`config.mk`:
```
export PLATFORM = ihp-sg13g2
export DESIGN_NAME = gcd_scheduler
export DESIGN_NICKNAME = d
export VERILOG_FILES = /design/src/rtl/gcd_scheduler.sv
export SDC_FILE = /design/constraint.sdc
export NUM_CORES = 1
export LEC_CHECK = 0
export BUFFER_PORTS_ARGS = -buffer_cell sg13g2_buf_2
export CAP_MARGIN = 20
export CORE_UTILIZATION = 62
export CTS_CLUSTER_DIAMETER = 30
export DETAILED_ROUTE_END_ITERATION = 8
export PLACE_DENSITY = 0.95
export SLEW_MARGIN = 20
export SYNTH_ARGS = -nofsm -noshare
export SYNTH_HDL_FRONTEND = slang
export SYNTH_SLANG_ARGS = --single-unit
export TNS_END_PERCENT = 5
```
`constraint.sdc`:
```
create_clock -name clk -period 4.06 [get_ports clk]
set_clock_uncertainty 0.1 [all_clocks]
set_input_delay 0 -clock clk [delete_from_list [all_inputs] [get_ports clk]]
set_output_delay 0 -clock clk [all_outputs]
set_load 0.01 [all_outputs]
```
`src/rtl/gcd_scheduler.sv`:
```
// Round-robin scheduler in front of a single shared subtractive GCD engine.
// One job is in flight at a time: IDLE grants a requester, CALC iterates
// and RESP holds the result until the consumer takes it.
module gcd_scheduler #(
  parameter int unsigned WIDTH   = 32,
  parameter int unsigned NUM_REQ = 4,
  localparam int unsigned IdW    = $clog2(NUM_REQ)
) (
  input  logic                     clk,
  input  logic                     rst,
  input  logic [NUM_REQ-1:0]       req_valid,
  output logic [NUM_REQ-1:0]       req_ready,
  input  logic [NUM_REQ*WIDTH-1:0] req_a,
  input  logic [NUM_REQ*WIDTH-1:0] req_b,
  output logic                     rsp_valid,
  input  logic                     rsp_ready,
  output logic [IdW-1:0]           rsp_id,
  output logic [WIDTH-1:0]         rsp_gcd,
  output logic                     busy
);

  localparam logic [1:0] StIdle = 2'd0;
  localparam logic [1:0] StCalc = 2'd1;
  localparam logic [1:0] StResp = 2'd2;

  logic [1:0]       state_q, state_d;
  logic [IdW-1:0]   rr_ptr_q, rr_ptr_d;
  logic [WIDTH-1:0] a_q, a_d, b_q, b_d;
  logic [IdW-1:0]   id_q, id_d;
  logic [WIDTH-1:0] gcd_q, gcd_d;
  logic [IdW-1:0]   rsp_id_q, rsp_id_d;

  logic             gnt_found;
  logic [IdW-1:0]   gnt_idx;
  logic [IdW-1:0]   cand;
  logic [WIDTH-1:0] sel_a, sel_b;
  logic             calc_done;

  // Round-robin pick: first asserted request at or after rr_ptr, with wrap.
  always_comb begin
    gnt_found = 1'b0;
    gnt_idx   = '0;
    cand      = '0;
    for (int unsigned k = 0; k < NUM_REQ; k++) begin
      cand = IdW'((32'(rr_ptr_q) + k) % NUM_REQ);
      if (!gnt_found && req_valid[cand]) begin
        gnt_found = 1'b1;
        gnt_idx   = cand;
      end
    end
  end

  // Only the winner sees ready, and only in IDLE outside reset.
  always_comb begin
    req_ready = '0;
    if (!rst && state_q == StIdle && gnt_found) begin
      req_ready[gnt_idx] = 1'b1;
    end
  end

  assign sel_a     = req_a[32'(gnt_idx) * WIDTH +: WIDTH];
  assign sel_b     = req_b[32'(gnt_idx) * WIDTH +: WIDTH];
  assign calc_done = (a_q == b_q) || (a_q == '0) || (b_q == '0);

  // Next-state: accept in IDLE, one subtraction per CALC cycle, hold in RESP.
  always_comb begin
    state_d  = state_q;
    rr_ptr_d = rr_ptr_q;
    a_d      = a_q;
    b_d      = b_q;
    id_d     = id_q;
    gcd_d    = gcd_q;
    rsp_id_d = rsp_id_q;
    case (state_q)
      StIdle: begin
        if (gnt_found) begin
          a_d      = sel_a;
          b_d      = sel_b;
          id_d     = gnt_idx;
          rr_ptr_d = (gnt_idx == IdW'(NUM_REQ - 1)) ? '0 : gnt_idx + 1'b1;
          state_d  = StCalc;
        end
      end
      StCalc: begin
        if (calc_done) begin
          // Zero operand: the other one is the answer (covers gcd(0,0)=0).
          gcd_d    = (a_q == '0) ? b_q : a_q;
          rsp_id_d = id_q;
          state_d  = StResp;
        end else if (a_q > b_q) begin
          a_d = a_q - b_q;
        end else begin
          b_d = b_q - a_q;
        end
      end
      StResp: begin
        if (rsp_ready) begin
          state_d = StIdle;
        end
      end
      default: state_d = StIdle;
    endcase
  end

  // State registers; reset aborts any job in flight.
  always_ff @(posedge clk or posedge rst) begin
    if (rst) begin
      state_q  <= StIdle;
      rr_ptr_q <= '0;
      a_q      <= '0;
      b_q      <= '0;
      id_q     <= '0;
      gcd_q    <= '0;
      rsp_id_q <= '0;
    end else begin
      state_q  <= state_d;
      rr_ptr_q <= rr_ptr_d;
      a_q      <= a_d;
      b_q      <= b_d;
      id_q     <= id_d;
      gcd_q    <= gcd_d;
      rsp_id_q <= rsp_id_d;
    end
  end

  assign rsp_valid = (state_q == StResp);
  assign busy      = (state_q != StIdle);
  assign rsp_id    = rsp_id_q;
  assign rsp_gcd   = gcd_q;

endmodule

```
==> out/summary.txt, run 1 <==
total design power: 9.15 mW
H-Tree Level Count: 4
register area share after synthesis: 0.249
critical path class: register to register
antenna violations before repair: 0
number of well-tap cells placed: 0
Final Cycle Share: 0.705
number of cells upsized or downsized after cts: 0
Final Setup Violations: 0
most congested layer reported by global routing: Metal2
Remaining Overflow, GRT: 0
most repeated cell in the gate-level netlist after synthesis: sg13g2_o21ai_1
Slowest cell on crit path: sg13g2_nor4_2
minimum clock period: 2.86 ns
clock tree sinks: 104
number of CTS-inserted buffers: 17
critical path cell sequence: xnor2_1 -> nand4_1 -> or4_1 -> or4_1 -> nand3_1 -> a21oi_1 -> nor4_2 -> inv_4 -> buf_1 -> buf_1 -> a21o_1 -> o21ai_1 -> o21ai_1
global routing usage on Metal4: 0.0257
Final Hold Violating Endpoints: 0
arrival time at the worst endpoint: 2.95 ns
total half-perimeter wirelength after legalization and detailed placement: 47000 um
worst min-delay path class: input port to register
share of final-layout standard cells stronger than drive strength 1: 0.185
cell count after synthesis: 1474
post-CTS setup buffers: 0
status: finished, violations left
horizontal extent of the die: 217 um
number of distinct library cells after synthesis: 40
total of buffers placed on input and output ports: 302
number of vias after detailed routing: 13400
Filler Cell Count: 1384
Crit Path Max Fanout: 8
cell taking the most area after synthesis: sg13g2_dfrbpq_1
max-fanout violation count: 1
violations in the final reports: fanout limit
clock-pin slew of the registers on the worst-case setup and hold paths: 0.03 ns
vias per std cell: 7.35
pin count of the biggest net entering global routing: 17
global routing usage summed across all routing layers: 0.164
Ys Warns: 1
family of cells with the greatest summed delay on the critical path: simple AND/OR/NAND/NOR gates
starting utilization of the core area: 0.636
number of nets in the finished design: 2074
insertion delay to the later sink of the worst-skew pair: 0.31 ns
vertical extent of the die: 217 um
RSZ-0062 raised after global routing: false
cell types with the largest area share after synthesis: sg13g2_dfrbpq_1, sg13g2_mux4_1, sg13g2_o21ai_1
Ports: 303
final setup TNS: 0 ns
wire length per cell after detailed routing: 32.9 um
Layout Area Growth over Synthesis: 15.7%
critical path startpoint category: register
Final GP Congestion: 0.614
Antenna Diode Count: 0
instance area after placement: 22200 um^2
Bufs on Longest Clock Path: 2
first-pass GRT wire length: 90400 um
number of nets with antenna violations after detailed routing: 0
clock root cell: sg13g2_buf_8
number of iterations in the first detailed-routing pass: 5
Cell Area, Synth: 20400 um^2
Critical Path Sink Type: register
wire length after detailed routing: 59800 um
Max stage delay on crit path: 0.42 ns
design area: 23700 um^2
GRT Metal2 Usage: 0.411
power density cells: 387 nW/um^2
Mapped Nets: 1737
post-route DRC violation count: 0
leakage component of the power: 720 nW
Max-cap violations: 0
GR Metal3 Demand/Resource: 0.242
predominant post-synthesis flop cell: sg13g2_dfrbpq_1
clock tree from TritonCTS: done
Max Clock Freq: 0.349 GHz
commonest cells in the synthesized netlist: sg13g2_o21ai_1, sg13g2_nand2_1, sg13g2_a21oi_1
max-slew violations: 0
total number of placement rows: 47
Tightest Pin Transition: 0.471 ns
area fraction of the dominant cell type after synthesis: 0.249
count of hold-fix buffers inserted at cts: 38
post-synthesis average cell area: 13.9 um^2
number of global-route vias before repair: 12500
Buffers & Inverters on Critical Path: 3
Relative slew margins: 0.812
required time reported for the critical path endpoint: 4.15 ns
DRC marker count from the first detailed-route iteration: 1448
Seq cells post-synth: 104
die area: 46900 um^2
area of the placeable core: 32100 um^2
worst-case vdd ir drop: 13.5 mV
fraction of the core area covered by cells at the end of the flow: 0.736
==> worst paths after layout <==
path                            depth (start not counted)  slack (ns)        start          end
worst min-delay path                                    4       0.002    req_a[32]       a_q[0]
max in group asynchronous                               8        2.39          rst       b_q[8]
worst max register to register                         13        1.20      b_q[22]      b_q[28]
min in group asynchronous                               3        0.21          rst  rsp_gcd[17]
worst min register to register                          2        0.18  rsp_gcd[15]  rsp_gcd[15]
worst max-delay path                                   13        1.20      b_q[22]      b_q[28]
==> metrics by stage <==
stage	cells	hold WS [ns]	setup WS, ns
floorplan	1474	0.0280	1.92
detailed placement	1754	0.131	1.35
global route	1817	0.00477	1.08
finish	1817	0.00188	1.20
CTS	1817	0.000761	1.29
global placement	1754	0.132	1.41
==> report_power, final <==
| part | internal [mW] | switching [mW] |
|---|---|---|
| logic | 2.43 | 3.57 |
| clock network | 0.597 | 0.329 |
| registers | 1.93 | 0.295 |
| total | 4.96 | 4.19 |
==> registers in the layout, summed over array words and instances (netlist names) <==
name,cells
rsp_id,2
id_q,2
state_q,2
rsp_gcd,32
b_q,32
a_q,32
rr_ptr_q,2
==> layout make-up <==
cell class	count	area, um^2	share of cell area
clock inverter	8	43.5	0.00184
clock buffer	17	749	0.0317
sequential	104	5090	0.215
multi-input combinational	1115	12800	0.543
timing repair buffer	502	4540	0.192
inverter	71	394	0.0166
==> kinds of logic after synthesis <==
| family | after synthesis | share of synthesized area |
|---|---|---|
| AOI/OAI and AO/OA | 426 | 0.207 |
| muxes | 79 | 0.133 |
| buffers and inverters | 255 | 0.123 |
| and+or+nand+nor | 531 | 0.232 |
| xor gates and xnor gates | 79 | 0.0561 |
| DFF | 104 | 0.249 |
==> placed cells by master, fill, tap and decap left out, types with 8 or more instances in the layout <==
master	netlist	layout
sg13g2_nand2_1	134	134
sg13g2_or3_1	8	8
sg13g2_o21ai_1	201	201
sg13g2_a22oi_1	60	60
sg13g2_a21o_1	35	35
sg13g2_dfrbpq_1	104	104
sg13g2_dlygate4sd3_1	0	38
sg13g2_a21oi_1	105	105
sg13g2_or2_1	18	18
sg13g2_and2_1	18	18
sg13g2_xnor2_1	71	71
sg13g2_nor3_1	31	31
sg13g2_mux4_1	64	64
sg13g2_nor2b_1	36	36
sg13g2_a221oi_1	24	24
sg13g2_buf_16	5	16
sg13g2_buf_2	37	303
sg13g2_nand2b_1	52	52
sg13g2_xor2_1	8	8
sg13g2_buf_1	91	161
sg13g2_inv_1	69	77
sg13g2_mux2_1	15	15
sg13g2_nor2_1	70	70
sg13g2_nor4_1	23	23
sg13g2_nand4_1	29	29
sg13g2_nand3_1	77	77
==> worst reg2reg max path: stages (launching register included) <==
cell and delay, ns:
sg13g2_dfrbpq_1 0.26, sg13g2_xnor2_1 0.19, sg13g2_nand4_1 0.31, sg13g2_or4_1 0.31
sg13g2_or4_1 0.28, sg13g2_nand3_1 0.07, sg13g2_a21oi_1 0.05, sg13g2_nor4_2 0.42
sg13g2_inv_4 0.10, sg13g2_buf_1 0.18, sg13g2_buf_1 0.20, sg13g2_a21o_1 0.15
sg13g2_o21ai_1 0.09, sg13g2_o21ai_1 0.05
==> per-layer routing <==
metal,routed length [um],part of all wire
Metal2,26700,0.45
Metal3,25100,0.42
Metal5,197,0.0033
Metal4,7740,0.13
(Power assumes the default switching activity.)
==> run 2: changes to the inputs <==
- CORE_UTILIZATION: 62 -> 57
- PLACE_DENSITY: 0.95 -> 0.88
- clock period: 4.06 -> 2.95 ns (I/O delays scaled with it)
==> run 2 against run 1 <==
Effect of this change: the run still ends with fanout limit unresolved; sequential cell count is the same; design area barely moved; hold slack improved by 0.018 ns; worst setup slack got worse by 1.0 ns; wire length is 0.82% lower; critical path depth down 1; final cell count up 0.11%; clock-buffer cell count did not move; sequential share of layout area about the same; maximum frequency rose by 3.8%; first-iteration DRC count shrank 9.2%; combinational power is 37% higher; largest power group unchanged.
==> out/summary.txt, run 2 (synthesis gave the netlist of run 1 again) <==
status: finished, violations left
violations in the final reports: fanout limit
cell count of the worst reg-to-reg path: 12 (-1)
pin count of the biggest net entering global routing: 17 (unchanged)
Bufs on Longest Clock Path: 2 (unchanged)
vertical extent of the die: 224 um (+3.6%)
final setup TNS: 0 ns (unchanged)
clock root cell: sg13g2_buf_8
commonest non-fill, non-tap cells in the layout: sg13g2_buf_2, sg13g2_o21ai_1, sg13g2_buf_1
critical path class: register to register
die area: 50400 um^2 (+7.3%)
number of nets with antenna violations after detailed routing: 0 (unchanged)
Relative slew margins: 0.801 (-0.0111)
clock tree sinks: 104 (unchanged)
Layout Area Growth over Synthesis: 15.8% (about the same)
clock-pin slew of the registers on the worst-case setup and hold paths: 0.03 ns (about the same)
leakage component of the power: 881 nW (+22%)
Tightest Pin Transition: 0.499 ns (+0.0279 ns)
vias per std cell: 7.21 (-1.9%)
max-slew violations: 0 (unchanged)
leading cell type in the layout, fill and taps excluded: sg13g2_buf_2
insertion delay to the later sink of the worst-skew pair: 0.31 ns (about the same)
Antenna Diode Count: 0 (unchanged)
Final Hold Violating Endpoints: 0 (unchanged)
area of the placeable core: 35000 um^2 (+9.0%)
total of buffers placed on input and output ports: 302 (unchanged)
Ports: 303 (unchanged)
horizontal extent of the die: 224 um (+3.6%)
Final GP Congestion: 0.606 (-1.3%)
last element of the critical path: b_q[7]
total number of placement rows: 49 (+4.3%)
antenna violations before repair: 0 (unchanged)
starting utilization of the core area: 0.584 (-0.0523)
total half-perimeter wirelength after legalization and detailed placement: 46900 um (-0.19%)
minimum clock period: 2.76 ns (-0.105 ns)
power density cells: 530 nW/um^2 (+37%)
worst-case vdd ir drop: 20.3 mV (+51%)
number of well-tap cells placed: 0 (unchanged)
worst setup slack after placement: 0.312 ns (-1.03 ns)
wire length per cell after detailed routing: 32.6 um (-0.93%)
worst path setup slack after routing: 0.193 ns (-1.00 ns)
Critical Path Sink Type: register
number of nets in the finished design: 2076 (+0.096%)
Max-cap violations: 0 (unchanged)
number of iterations in the first detailed-routing pass: 5 (unchanged)
Remaining Overflow, GRT: 0 (unchanged)
number of vias after detailed routing: 13100 (-1.8%)
Max Clock Freq: 0.363 GHz (+3.8%)
wire length after detailed routing: 59300 um (-0.82%)
reg-to-reg critical path endpoint: b_q[7]
critical path startpoint category: register
clock tree from TritonCTS: done
DRC marker count from the first detailed-route iteration: 1315 (-9.2%)
H-Tree Level Count: 4 (unchanged)
RSZ-0062 raised after global routing: false
Crit Path Max Fanout: 8 (unchanged)
arrival time at the worst endpoint: 2.84 ns (-0.11 ns)
Critical path origin: b_q[22]
max-fanout violation count: 1 (unchanged)
number of global-route vias before repair: 12400 (-0.15%)
number of CTS-inserted buffers: 17 (unchanged)
required time reported for the critical path endpoint: 3.03 ns (-1.12 ns)
source of the worst register-to-register timing path: b_q[22]
global routing usage summed across all routing layers: 0.152 (-0.0122)
post-CTS setup buffers: 0 (unchanged)
share of final-layout standard cells stronger than drive strength 1: 0.189 (+0.00309)
first-pass GRT wire length: 89300 um (-1.2%)
register-to-register setup slack: 0.19 ns (-1.00 ns)
post-route DRC violation count: 0 (unchanged)
worst min-delay path class: input port to register
Final Setup Violations: 0 (unchanged)
Final Cycle Share: 0.935 (+0.230)
run 2: cell types whose count changed in the layout (fill, tap and decap cells not counted), sizes merged:
cell,before,now
buf,481,485
dlygate4sd3,38,36
run 2: worst max-delay path, stage by stage (launching register included):
cell,delay (ns)
sg13g2_dfrbpq_1,0.25
sg13g2_xnor2_1,0.17
sg13g2_nand4_1,0.34
sg13g2_or4_1,0.32
sg13g2_or4_1,0.26
sg13g2_nand3_1,0.06
sg13g2_a21oi_1,0.05
sg13g2_nor4_2,0.23
sg13g2_buf_1,0.23
sg13g2_buf_1,0.22
sg13g2_buf_1,0.21
sg13g2_o21ai_1,0.09
sg13g2_a22oi_1,0.09
run 2: routing by layer:
metal | vias up | global-route usage | routed length, um
Metal1 | 6067 | - | -
Metal2 | 6036 | 0.377 | 27200
Metal3 | 982 | 0.229 | 25300
Metal4 | 30 | 0.0219 | 6580
Metal5 | - | 0 | 145
run 2: area by class of cell:
| type | count | area (um^2) |
|---|---|---|
| clock buffer | 17 | 749 |
| clock inverter | 8 | 43.5 |
| fill | 1709 | 11300 |
| inverter | 71 | 394 |
| multi-input combinational | 1115 | 12800 |
| sequential | 104 | 5090 |
| timing repair buffer | 504 | 4560 |
run 2: worst min path at each step:
stage	startpoint	endpoint	slack (ns)	cells after the start
final	req_a[112]	a_q[16]	0.02	4
after global routing	req_a[80]	a_q[16]	0.02	4
after CTS	req_b[106]	b_q[10]	0.0001	4
after detailed placement	rsp_ready	state_q[1]	0.14	3
after global placement	rsp_ready	state_q[1]	0.13	3
after floorplan	rsp_ready	state_q[1]	0.03	2
run 2: through the flow:
stage,area (um^2),hold WS (ns),utilization,std cells,power (mW)
2_1_floorplan,20400,0.0280,-,1474,9.81
3_3_place_gp,22300,0.134,0.637,1758,10.5
3_5_place_dp,22300,0.137,0.637,1758,10.8
4_1_cts,23700,0.000147,0.676,1819,12.2
5_1_grt,23700,0.0190,0.676,1819,13.3
6_report,23700,0.0199,0.676,1819,12.5
run 2: what timing repair did:
item / 4_1_cts / 5_1_grt
hold endpoints to repair: 23 / 0
gates resized for setup: 0 / 0
hold buffers: 36 / 0
setup endpoints to repair: 0 / 0
run 2: where the power goes:
group	switching, mW	total, mW	internal (mW)
registers	0.413	3.07	2.65
logic	4.85	8.21	3.37
clock network	0.445	1.27	0.821
total	5.71	12.5	6.84
